**src/rtl/serial_feeder_pkg.sv**
```systemverilog
// serial_feeder_pkg: shared state type, default width and counter sizing for the serial word feeder
package serial_feeder_pkg;
  typedef enum logic [1:0] {IDLE, SHIFT, PARITY} state_t;
  localparam int DEFAULT_WIDTH = 8;
  function automatic int cnt_w(input int w);
    return (w < 2) ? 1 : $clog2(w);
  endfunction
endpackage

```
**src/rtl/feeder_hold_buf.sv**
```systemverilog
// feeder_hold_buf: one-entry word buffer that keeps the serial stream gapless between frames
module feeder_hold_buf
  import serial_feeder_pkg::*;
#(
  parameter int WIDTH = DEFAULT_WIDTH
) (
  input  logic             clk,
  input  logic             rst,
  input  logic             wr_en,
  input  logic             rd_en,
  input  logic [WIDTH-1:0] wdata,
  output logic [WIDTH-1:0] rdata,
  output logic             full
);
  always_ff @(posedge clk or negedge rst)
    if (!rst) begin
      full  <= 1'b0;
      rdata <= '0;
    end else begin
      full <= wr_en || (full && !rd_en);
      if (wr_en) rdata <= wdata;
    end
endmodule

```
**src/rtl/serial_word_feeder.sv**
```systemverilog
// serial_word_feeder: parallel-to-serial front end feeding one bit per clock to a pattern detector
// SERIAL_FEEDER_PARITY_EN appends one even-parity bit to every frame
module serial_word_feeder
  import serial_feeder_pkg::*;
#(
  parameter int WIDTH     = DEFAULT_WIDTH,
  parameter bit MSB_FIRST = 1'b1
) (
  input  logic             clk,
  input  logic             rst,
  input  logic [WIDTH-1:0] data_in,
  input  logic             load_valid,
  output logic             load_ready,
  output logic             dout,
  output logic             dout_valid,
  output logic             frame_done
);
  localparam int CW = cnt_w(WIDTH);
  localparam logic [CW-1:0] LAST = CW'(WIDTH - 1);
  state_t state, state_n;
  logic [CW-1:0] cnt, cnt_n;
  logic [WIDTH-1:0] sh, sh_n, sh_src, rdata;
  logic buf_full, xfer, last, free, load, wr_en, rd_en, dout_n, frame_done_n;
`ifdef SERIAL_FEEDER_PARITY_EN
  logic par;
`endif
  assign load_ready = rst && !buf_full;
  feeder_hold_buf #(.WIDTH(WIDTH)) u_buf (
    .clk(clk), .rst(rst), .wr_en(wr_en), .rd_en(rd_en),
    .wdata(data_in), .rdata(rdata), .full(buf_full)
  );
  // sh always holds the not-yet-driven bits with the next one at its head
  always_comb begin
    xfer = load_valid && load_ready;
`ifdef SERIAL_FEEDER_PARITY_EN
    last = state == PARITY;
`else
    last = state == SHIFT && cnt == LAST;
`endif
    free   = state == IDLE || last;
    rd_en  = free && buf_full;
    wr_en  = xfer && !free;
    load   = free && (buf_full || xfer);
    sh_src = load ? (buf_full ? rdata : data_in) : sh;
    sh_n   = MSB_FIRST ? {sh_src[WIDTH-2:0], 1'b0} : {1'b0, sh_src[WIDTH-1:1]};
    state_n = load ? SHIFT : last ? IDLE : state;
`ifdef SERIAL_FEEDER_PARITY_EN
    if (!load && state == SHIFT && cnt == LAST) state_n = PARITY;
`endif
    cnt_n  = (state_n == SHIFT && !load) ? cnt + CW'(1) : '0;
    dout_n = (state_n == SHIFT) && (MSB_FIRST ? sh_src[WIDTH-1] : sh_src[0]);
`ifdef SERIAL_FEEDER_PARITY_EN
    if (state_n == PARITY) dout_n = par;
    frame_done_n = state_n == PARITY;
`else
    frame_done_n = state_n == SHIFT && cnt_n == LAST;
`endif
  end
  always_ff @(posedge clk or negedge rst)
    if (!rst) begin
      state      <= IDLE;
      cnt        <= '0;
      sh         <= '0;
      dout       <= 1'b0;
      dout_valid <= 1'b0;
      frame_done <= 1'b0;
    end else begin
      state      <= state_n;
      cnt        <= cnt_n;
      sh         <= sh_n;
      dout       <= dout_n;
      dout_valid <= state_n != IDLE;
      frame_done <= frame_done_n;
    end
`ifdef SERIAL_FEEDER_PARITY_EN
  always_ff @(posedge clk or negedge rst)
    if (!rst) par <= 1'b0;
    else if (load) par <= ^sh_src;
`endif
endmodule

```
**config.mk**
```make
export PLATFORM = ihp-sg13g2
export DESIGN_NAME = serial_word_feeder
export DESIGN_NICKNAME = d
export VERILOG_FILES = /design/src/rtl/serial_feeder_pkg.sv /design/src/rtl/feeder_hold_buf.sv /design/src/rtl/serial_word_feeder.sv
export SDC_FILE = /design/constraint.sdc
export NUM_CORES = 1
export LEC_CHECK = 0
export BUFFER_PORTS_ARGS = -buffer_cell sg13g2_buf_2
export CAP_MARGIN = 20
export CORE_AREA = 35 35 98 101
export CTS_CLUSTER_SIZE = 8
export DETAILED_ROUTE_END_ITERATION = 8
export DIE_AREA = 0 0 133 136
export GPL_ROUTABILITY_DRIVEN = 0
export PLACE_DENSITY = 0.76
export SLEW_MARGIN = 20
export SYNTH_ARGS = -nofsm -noshare
export SYNTH_HDL_FRONTEND = slang
export SYNTH_SLANG_ARGS = --single-unit
```
**constraint.sdc**
```tcl
create_clock -name clk -period 1 [get_ports clk]
set_input_delay 0.2 -clock clk [delete_from_list [all_inputs] [get_ports clk]]
set_output_delay 0.2 -clock clk [all_outputs]
set_load 0.03 [all_outputs]
```
==> results, run 1 <==
- The tool flagged a number of max-cap violations equal to 0.
- Summing the areas of all xor and xnor instances in the mapped netlist gives 1.60% of the synthesized area.
- The detail route stage leaves a number of antenna-violating nets equal to 0.
- The number of tap instances is 0.
- For this run, design rule violations remaining after detail routing come to 0.
- The worst hold slack across all endpoints is 188 ps.
- The number of port buffers is 14.
- The die boundary width is 133 µm.
- During I/O placement, the number of pins put on the boundary was 15.
- The number of sinks driven by the clock tree is 23.
- CTS placed an instance of sg13g2_buf_2 at the clock tree root.
- The tightest min-delay check is of the input port to flip-flop type.
- The post-synthesis instance area is 1810 µm².
- The count of inserted antenna diode cells is 0.
- The largest net degree at the start of global routing is 9.
- The transition time of the tightest slew-check pin is 214 ps.
- The depth of the most critical reg-to-reg path is 5.
- In this run the worst path has a maximum fanout of 6.
- The layout overhead on the synthesized area is 14.1%.
- The setup path with the least slack is of type flip-flop to flip-flop.
- The number of hold-slack violations in the final timing report is 0.
- The TritonCTS clock tree is done.
- The slowest stage of the critical path belongs to the cell sg13g2_dfrbpq_1.
- The share of the yosys chip area belonging to registers is 62.2%.
- The required time reported for the critical path endpoint is 1050 ps.
- Headroom to the max-slew limit came out at 91.5%.
- For this block, the initial DRC count from the detailed router was 20.
- On the worst path, the slowest cell contributes a delay of 220 ps.
- The startpoint of the worst hold path is data_in[0].
- The longest clock path from root to sink contains 2 buffers.
- For this configuration, the core starts out at a cell density of 47.6%.
- The number of hold buffers added after CTS was 0.
- The die covers 18100 µm².
- STA classifies the critical path endpoint as a flip-flop.
- The post-layout utilization of the core is 54.3%.
- The latest clock arrival within the worst-skew pair is 200 ps.
- The average wire per cell in the routed design is 26.2 µm.
- For this run, the total global-route usage over all layers was measured as 2.58%.
- The share of the clock period used by the worst path is 93.8%.
- The cell count of the worst hold path is 3.
- Summed over all layers, the global routing overflow is 0.
- Counting every instance in the synthesized netlist gives 90.
- In this run the mean area of a mapped cell was 20.1 µm².
- The top cell types in the final layout, fill and taps aside, are sg13g2_nor2_1, sg13g2_dfrbpq_1, sg13g2_buf_2, sg13g2_mux2_1, sg13g2_buf_1.
- The number of slew-limit violations in the final report came to 0.
- The achievable clock frequency is 1.07 GHz.
- The via count of the first global-routing pass is 794.
- The multiplexer share of the synthesized area is 8.02%.
- The total via count after detailed routing is 739.
- The total of flip-flops plus latches after synthesis is 23.
- The final layout net count is 131.
- For this design the static power due to leakage is 118 nW.
- The number of clock buffers added by TritonCTS is 5.
- The first TritonRoute pass finished after 4 iterations.
- After synthesis, the cell types taking the most area are sg13g2_dfrbpq_1, sg13g2_nor2_1, sg13g2_mux2_1.
- The setup slack at placement is 7.82 ps.
- Summed over all nets, the half-perimeter wirelength after detailed placement is 2.39 mm.
- The dominant combinational cell family by area after synthesis is simple AND/OR/NAND/NOR gates.
- The initial antenna violation count came to 0.
- The register-to-register setup slack is 60 ps.
- The design draws 2.95 mW.
- In the routed layout, each cell is associated on average with a via count of 6.21.
- The synthesized design devotes to its leading area cell type 62.2% of total area.
- After clock tree synthesis, the clock-pin slew on the worst setup and hold paths is 60 ps.
- Summing the areas of all and, or, nand and nor instances in the mapped netlist gives 21.3% of the synthesized area.
- The area inside the core boundary is 3800 µm².
- The clock tree synthesis step divided the H-tree into 2 levels.
- The run finished with clean final reports.
- Fill cells in the final layout number 213.
- The clock period could shrink to 938 ps.
- The number of max-fanout violations in the final report is 0.
- After detailed routing, the total wire length is 3.11 mm.
- The synthesized design spends more area on one cell type than any other, namely sg13g2_dfrbpq_1.
- The startpoint kind of the worst setup timing path is a flip-flop.
- The cell area power density is 1430 nW/µm².
- STA puts the critical path data arrival time at 990 ps.
- The height of the die is 136 µm.
- The compound-cell area share of the yosys netlist is 4.10%.
- The post-synth net total is 101.
- The worst path meets setup with 62.4 ps of slack.
- In the final layout, the share of cells above drive strength 1 is 21.8%.
- The worst setup path startpoint is cnt[0].
- The worst clock skew is 5.04 ps.
- The row count is 16.
- Setup violations remaining at the end of the flow were counted as 0.
- The first-pass GRT wire length is 5.04 mm.
- The post-synthesis cell type count is 20.
- Walking the worst path, the cells encountered are nand3_1, buf_4, a21o_1, nor2_1, nor4_1.
- In this run the critical register-to-register path is launched from cnt[0].
- Across the VDD grid, the largest voltage drop is 5740 µV.
- The Yosys warning count is 1.
## synth_stat cells
cell / n
sg13g2_a21o_1: 2
sg13g2_a21oi_1: 3
sg13g2_a22oi_1: 2
sg13g2_and3_1: 2
sg13g2_buf_1: 2
sg13g2_buf_8: 1
sg13g2_dfrbpq_1: 23
sg13g2_inv_1: 2
sg13g2_mux2_1: 8
sg13g2_nand2_1: 3
sg13g2_nand2_2: 1
sg13g2_nand3_1: 1
sg13g2_nand3b_1: 1
sg13g2_nor2_1: 23
sg13g2_nor2_2: 1
sg13g2_nor2b_1: 1
sg13g2_nor3_1: 6
sg13g2_nor4_1: 6
sg13g2_xnor2_1: 1
sg13g2_xor2_1: 1
## cell type report
class / instances / area (µm²) / area share [%]
sequential: 23 / 1130 / 54.5
inverter: 2 / 10.9 / 0.527
multi-input combinational: 62 / 637 / 30.8
timing repair buffer: 26 / 241 / 11.7
clock inverter: 1 / 5.44 / 0.263
clock buffer: 5 / 45.4 / 2.19
## kinds of logic after synthesis
kind of cell,after synthesis
AO/OA/AOI/OAI,7
XOR/XNOR,2
buffers and inverters,5
flip-flops,23
multiplexers,8
AND/OR/NAND/NOR,45
## stage by stage
| stage | area (µm²) | instances | setup TNS (ps) |
|---|---|---|---|
| after floorplan | 1810 | 90 | 0 |
| after global placement | 1970 | 111 | 0 |
| after detailed placement | 1970 | 111 | 0 |
| after CTS | 2050 | 118 | 0 |
| after global routing | 2070 | 119 | -9.75 |
| final | 2070 | 119 | 0 |
## flip-flops by register name (all words and copies together), names as in the netlist
register / flops
u_buf.rdata: 8
sh: 7
cnt: 3
dout: 1
dout_valid: 1
frame_done: 1
state: 1
u_buf.full: 1
## where the power goes
group          internal, mW  switching, mW  total [mW]
logic                 0.382          0.385       0.767
registers              1.76          0.135        1.90
clock network         0.103          0.180       0.283
## worst paths after layout
kind                                       end
worst max-delay path                     sh[2]
worst min register to register            dout
worst min-delay path                     sh[1]
max in group asynchronous           dout_valid
worst max register to register           sh[2]
min in group asynchronous       u_buf.rdata[4]
## critical path, delay by kind of cell, from the launching register on
kind,cells,cell delay [ps]
buf+inv,1,100
compound gates,1,180
simple gates,3,280
flops,1,220
## timing repair
item,in CTS,in global routing
gates resized for setup,0,2
gates cloned,0,0
pin swaps,1,1
setup endpoints to repair,7,7
setup buffers,1,1
## layer usage
layer,vias up,routed length (µm),GRT usage (%),part of all wire (%)
Metal5,-,1,0,0.032
Metal2,336,1710,6.47,55
Metal3,13,1370,4.12,44
Metal4,2,31,0,1.0
Metal1,388,-,-,-
(Power assumes the default switching activity.)
==> run 2, diff against run 1 <==
--- a/config.mk
+++ b/config.mk
@@ -7,12 +7,12 @@
 export LEC_CHECK = 0
 export BUFFER_PORTS_ARGS = -buffer_cell sg13g2_buf_2
 export CAP_MARGIN = 20
-export CORE_AREA = 35 35 98 101
+export CORE_MARGIN = 35
+export CORE_UTILIZATION = 30
 export CTS_CLUSTER_SIZE = 8
 export DETAILED_ROUTE_END_ITERATION = 8
-export DIE_AREA = 0 0 133 136
 export GPL_ROUTABILITY_DRIVEN = 0
-export PLACE_DENSITY = 0.76
+export PLACE_DENSITY = 0.55
 export SLEW_MARGIN = 20
 export SYNTH_ARGS = -nofsm -noshare
 export SYNTH_HDL_FRONTEND = slang
==> constraint.sdc (replaced) <==
create_clock -name clk -period 1.2 [get_ports clk]
set_input_delay 0.24 -clock clk [delete_from_list [all_inputs] [get_ports clk]]
set_output_delay 0.24 -clock clk [all_outputs]
set_load 0.03 [all_outputs]
==> results, run 2 (synthesized netlist as in run 1, its figures left out) <==
- The number of max-fanout violations in the final report is 0.
- 0 antenna diodes ended up in the layout.
- The initial standard-cell utilization of the core is 32.6%.
- In this run, post-CTS repair resized a total of 0 instances.
- The startpoint kind of the worst setup timing path is a flip-flop.
- The max-cap violation count is 0.
- The largest individual stage delay along the critical path comes from the cell sg13g2_dfrbpq_1.
- The flow ran to the end, and the final reports show no timing, DRC or antenna violations.
- The number of vias per cell is 6.01.
- The first-pass GRT wire length is 4.59 mm.
- The routed design could run at a clock period as short as 1040 ps.
- The required time reported for the critical path endpoint is 1240 ps.
- The number of hold-slack violations in the final timing report came to 0.
- The average wire per cell in the routed design is 26.8 µm.
- The number of hold buffers added after CTS was 0.
- For this design the top-level I/O count stands at 15.
- The number of slew-limit violations in the final report is 0.
- The buffer depth of the longest clock path is 2.
- For this run, the post-layout net count is 125.
- The initial antenna violation count is 0.
- The pre-antenna-repair detailed-routing pass consisted of 3 iterations.
- The row count is 19.
- The count of final setup violators is 0.
- The post-route netlist has 19.5% of its cells at a drive strength greater than 1.
- The worst IR drop on VDD is 7860 µV.
- In the routed design, unresolved DRC markers number 0.
- The share of the clock period used by the worst path is 86.8%.
- The number of cells in the design after placement is 107.
- Across all hold checks on the routed design, the worst slack comes to 247 ps.
- The die covers 21800 µm².
- Clock tree synthesis selected as its root buffer the cell sg13g2_buf_4.
- The HPWL after detailed placement is 2.31 mm.
- For the final database, setup skew stands at 1.28 ps.
- For the pin with the worst max-slew slack, the measured transition is 257 ps.
- The finished layout holds 113 standard cells, fillers aside.
- TritonCTS built the clock tree.
- The register containing the most flip-flops in the final layout is u_buf.rdata.
- The worst stage delay on the critical path is 220 ps.
- The count of nets left with antenna violations once routing finished came out at 0.
- In the final layout, the registers with the most flip-flops are u_buf.rdata (8), sh (7), cnt (3).
- The global routing usage summed across all routing layers is 1.95%.
- The via count of the first global-routing pass came to 734.
- The number of sinks driven by the clock tree is 23.
- The maximum fanout along the worst path is 7.
- Measured along the x axis, the die boundary spans 148 µm.
- The number of port buffers is 14.
- The number of tap instances is 0.
- Measured against its own limit, the worst slew margin works out to 89.8%.
- The routed design has 3.03 mm of wire.
- The post-CTS setup-driven buffer insertion count is 0.
- The final total negative setup slack is 0 ps.
- The number of buffers created by CTS is 5.
- Summed over all layers, the global routing overflow is 0.
- The total leakage power is 231 nW.
- The final instance area is 2020 µm².
- The CTS H-tree depth is 2.
- Clock-pin slew was measured on the worst setup and hold paths at 40 ps.
- The latest clock arrival within the worst-skew pair is 190 ps.
- At the worst endpoint, the arrival time is 1090 ps.
- In the layout the commonest cells are sg13g2_nor2_1, sg13g2_dfrbpq_1, sg13g2_buf_2, sg13g2_mux2_1.
- The class of the most critical hold timing path is input port to flip-flop.
- The type of the worst setup path is flip-flop to flip-flop.
- The standard cell area after detailed placement is 1950 µm².
- Setup repair after global routing left no endpoint under its margin.
- The violation count after the first detailed-routing iteration is 20.
- The total via count after detailed routing is 679.
- In this run the power density over the cells is 1230 nW/µm².
- The area inside the core boundary is 5550 µm².
- Walking the worst path, the cells encountered are nand3_1, nand2_2, buf_2, nor2_1, nor4_1.
- Derived from the worst setup path, the maximum achievable clock frequency is 0.960 GHz.
- The largest net degree at the start of global routing is 9.
- The kind of capture point of the worst setup path is a flip-flop.
- The register with the most flip-flops in the layout has 8 of them.
- The height of the die is 148 µm.
- Compared with the post-synthesis result, the final layout area differs by 11.7%.
[run 2: routing by layer]
| metal | track usage [%] | routed length [µm] | part of all wire [%] | vias up |
|---|---|---|---|---|
| Metal1 | - | - | - | 374 |
| Metal2 | 4.38 | 1590 | 52 | 303 |
| Metal3 | 3.51 | 1440 | 47 | 2 |
| Metal4 | 0 | 3 | 0.099 | 0 |
| Metal5 | 0 | 0 | 0 | - |
[run 2: worst max-delay path, delay by kind of cell, from the launching register on]
family | cells | cell delay, ps
flops | 1 | 220
buf+inv | 1 | 140
simple gates | 4 | 530
[run 2: final cells by class]
class                   instances  area, µm²
fillers                       348       3530
flip-flops and latches         23       1130
multi-input cells              62        635
repair buffers                 20        172
clock buffers                   5       72.6
inverters                       2       10.9
clock inverters                 1       5.44
[run 2: per-stage QoR]
| step | utilization (%) | power (mW) | worst slack (ps) |
|---|---|---|---|
| floorplan | - | 2.04 | 347 |
| global placement | 35.0 | 2.18 | 179 |
| detailed placement | 35.0 | 2.18 | 163 |
| CTS | 36.4 | 2.50 | 143 |
| global route | 36.4 | 2.60 | 60.7 |
| finish | 36.4 | 2.48 | 158 |
[run 2: power by group]
group,internal (mW),total (mW),switching [mW]
sequential,1.48,1.59,0.118
combinational,0.276,0.568,0.292
clock,0.156,0.322,0.166
[run 2: final timing paths]
path,from,end,slack [ps],cells past startpoint
max,cnt[0],sh[4],160,5
min reg2reg,cnt[2],frame_done,300,1
max reg2reg,cnt[0],sh[4],160,5
min,data_in[7],u_buf.rdata[7],250,2
min in group asynchronous,rst,sh[7],370,2
max in group asynchronous,rst,u_buf.rdata[2],480,3
==> run 3, diff against run 2 <==
==> constraint.sdc (replaced) <==
create_clock -name clk -period 1.1 [get_ports clk]
set_input_delay 0.22 -clock clk [delete_from_list [all_inputs] [get_ports clk]]
set_output_delay 0.22 -clock clk [all_outputs]
set_load 0.03 [all_outputs]
==> results, run 3 (synthesized netlist as in run 1, its figures left out) <==
- In this run switching power makes up 23.4% of total power.
- The area enclosed by the die boundary is 21800 µm².
- After routing, the total negative slack on setup checks comes to 0 ps.
- Wires add up to 3.24 mm.
- The row count is 19.
- The count of inserted antenna diode cells is 0.
- The critical path is of the flip-flop to primary output type.
- The average wire per cell in the routed design is 28.4 µm.
- The share of the clock period used by the worst path is 88.4%.
- Summed over all layers, the global routing overflow is 0.
- The net switching power figure is 0.645 mW.
- After detailed routing, the number of remaining DRC violations is 0.
- The final layout contains 126 nets.
- The share of power burned in the clock network is 12.6%.
- Between clock sinks in the finished design, the worst skew comes to 3.14 ps.
- The flow ran to the end, and the final reports show no timing, DRC or antenna violations.
- The Metal3 usage is 3.82%.
- The floorplan step set the die width to 148 µm.
- After legalization and detailed placement, the total HPWL measured 2.43 mm.
- The first global-routing pass estimated 4.73 mm of wire.
- The height of the die is 148 µm.
- The kind of capture point of the worst setup path is a primary output.
- The maximum fanout along the worst path is 8.
- For this block, the via count after detailed routing is 696.
- The arrival time of the worst setup path is 750 ps.
- Clock-pin slew was measured on the worst setup and hold paths at 50 ps.
- The area occupied by multi-input gates is 635 µm².
- Leaving out fill and tap cells, the most frequent cells in the layout are sg13g2_nor2_1, sg13g2_dfrbpq_1, sg13g2_buf_2, sg13g2_mux2_1.
- The worst hold path endpoint is u_buf.rdata[4].
- The CTS H-tree depth is 2.
- In this run the most critical hold path is launched from data_in[4].
- The count of final setup violators is 0.
- The startpoint kind of the worst setup timing path is a flip-flop.
- The violation count after the first detailed-routing iteration is 38.
- The analysis attributes to cell leakage a power of 226 nW.
- The cell area power density is 1340 nW/µm².
- The number of detailed-route iterations in the first pass is 4.
- The number of hold-slack violations in the final timing report is 0.
- The worst IR drop on VDD is 12200 µV.
- The number of vias per cell is 6.11.
- For the pin with the worst max-slew slack, the measured transition is 218 ps.
- The class of the most critical hold timing path is input port to flip-flop.
- The setup check on the worst reg-to-reg path leaves a slack of 140 ps.
- The number of inserted filler cells in the final layout is 360.
- The TritonCTS clock tree is done.
- The number of flip-flops in the largest register is 8.
- The region available for standard cell placement spans 5550 µm².
- The latest clock arrival within the worst-skew pair is 190 ps.
- The remaining number of nets flagged by the antenna check after routing is 0.
- For this run, global-route usage on Metal2 was measured as 4.38%.
- Measured in cells, the most critical reg-to-reg path has a length of 5.
- The number of cells in the design after placement is 107.
- The cell count of the worst hold path is 2.
- Clock tree synthesis found a total of 23 sinks.
- The worst pin sits at a relative slew slack of 91.3%.
- The tool flagged a number of max-cap violations equal to 0.
- The cell-internal power is 2.11 mW.
- Metal2 is the most crowded layer.
- Setup repair after global routing left no endpoint under its margin.
- The worst register-to-register path begins at cnt[1].
- In this run the clock root is driven by a sg13g2_buf_4.
- The required time reported for the critical path endpoint is 880 ps.
- The share of total power in combinational logic is 24.4%.
- The largest registers in the layout are u_buf.rdata (8), sh (7), cnt (3).
- In this run the tool buffered the top-level ports with 14 buffer cells.
- The number of max-fanout violations in the final report was 0.
- The number of slew-limit violations in the final report is 0.
- The initial antenna violation count came to 0.
- The number of buffers created by CTS is 5.
- Of the cells placed in the final design, the portion with a size suffix greater than 1 is 21.9%.
- Across every metal layer, demand over resource in global routing totals 2.04%.
- The buffer depth of the longest clock path is 2.
- Tap insertion was completed with 0 tapcells.
- The layout overhead on the synthesized area is 13.5%.
- The achievable clock frequency is 1.03 GHz.
- The register containing the most flip-flops in the final layout is u_buf.rdata.
- The relative contribution of sequential cells to total power is 63.0%.
- Across the whole layout, storage elements account for 1130 µm².
- Entering global routing, the biggest net connects 9 pins.
- The global-route Metal4 utilization is 0%.
- Once layout is complete, the cells apart from fillers number 114.
- The via count of the first global-routing pass is 694.
- During I/O placement, the number of pins put on the boundary was 15.
- The time the final worst path needs with I/O delays and setup is 973 ps.
- The worst reg2reg path endpoint is sh[2].
- The initial standard-cell utilization of the core is 32.6%.
==> run 3: cell count changes in the layout (fill, tap and decap cells not counted), sizes merged <==
cell	previous run	this run
buf	25	26
==> run 3: timing repair <==
item	in CTS	in global routing
gates resized for setup	0	1
hold buffers	0	0
setup buffers	0	1
setup endpoints to repair	0	4
==> run 3: power by group through the flow <==
stage	registers [mW]	logic (mW)	clock network [mW]
after CTS	1.74	0.668	0.357
after floorplan	1.75	0.479	0
final	1.74	0.671	0.348
after global placement	1.75	0.653	0
after detailed placement	1.75	0.669	0
after global routing	1.76	0.732	0.391
==> run 3: worst max path at each step <==
stage | startpoint | endpoint | slack, ps | cells past startpoint
2_1_floorplan | cnt[0] | u_buf.rdata[1] | 250 | 4
3_3_place_gp | cnt[0] | sh[3] | 110 | 5
3_5_place_dp | cnt[0] | sh[3] | 90 | 5
4_1_cts | u_buf.full | load_ready | 40 | 3
5_1_grt | u_buf.full | load_ready | 60 | 3
6_report | u_buf.full | load_ready | 130 | 3
==> run 3: final cells by class <==
class | instances | share of cell area, %
multi-input combinational | 62 | 30.9
clock buffer | 5 | 3.53
timing repair buffer | 21 | 9.97
sequential | 23 | 54.8
clock inverter | 1 | 0.265
inverter | 2 | 0.530
==> run 3: metrics by stage <==
stage          area [µm²]  utilization [%]  setup slack, ps  hold slack (ps)  power [mW]
6_report             2060             37.0              127              225        2.76
5_1_grt              2060             37.0             58.1              213        2.88
4_1_cts              2050             36.9             44.2              220        2.76
3_5_place_dp         1970             35.5             88.1              288        2.42
3_3_place_gp         1970             35.5              105              293        2.40
2_1_floorplan        1810                -              247              272        2.23
==> run 3: per-layer routing <==
| metal | wire length [µm] | share of wire, % |
|---|---|---|
| Metal2 | 1660 | 51 |
| Metal3 | 1560 | 48 |
| Metal4 | 19 | 0.59 |
| Metal5 | 0 | 0 |
==> run 3: critical path: stages (launching register included) <==
cell and delay (ps):
sg13g2_dfrbpq_1 210, sg13g2_buf_2 150, sg13g2_nor2b_1 70, sg13g2_buf_2 130
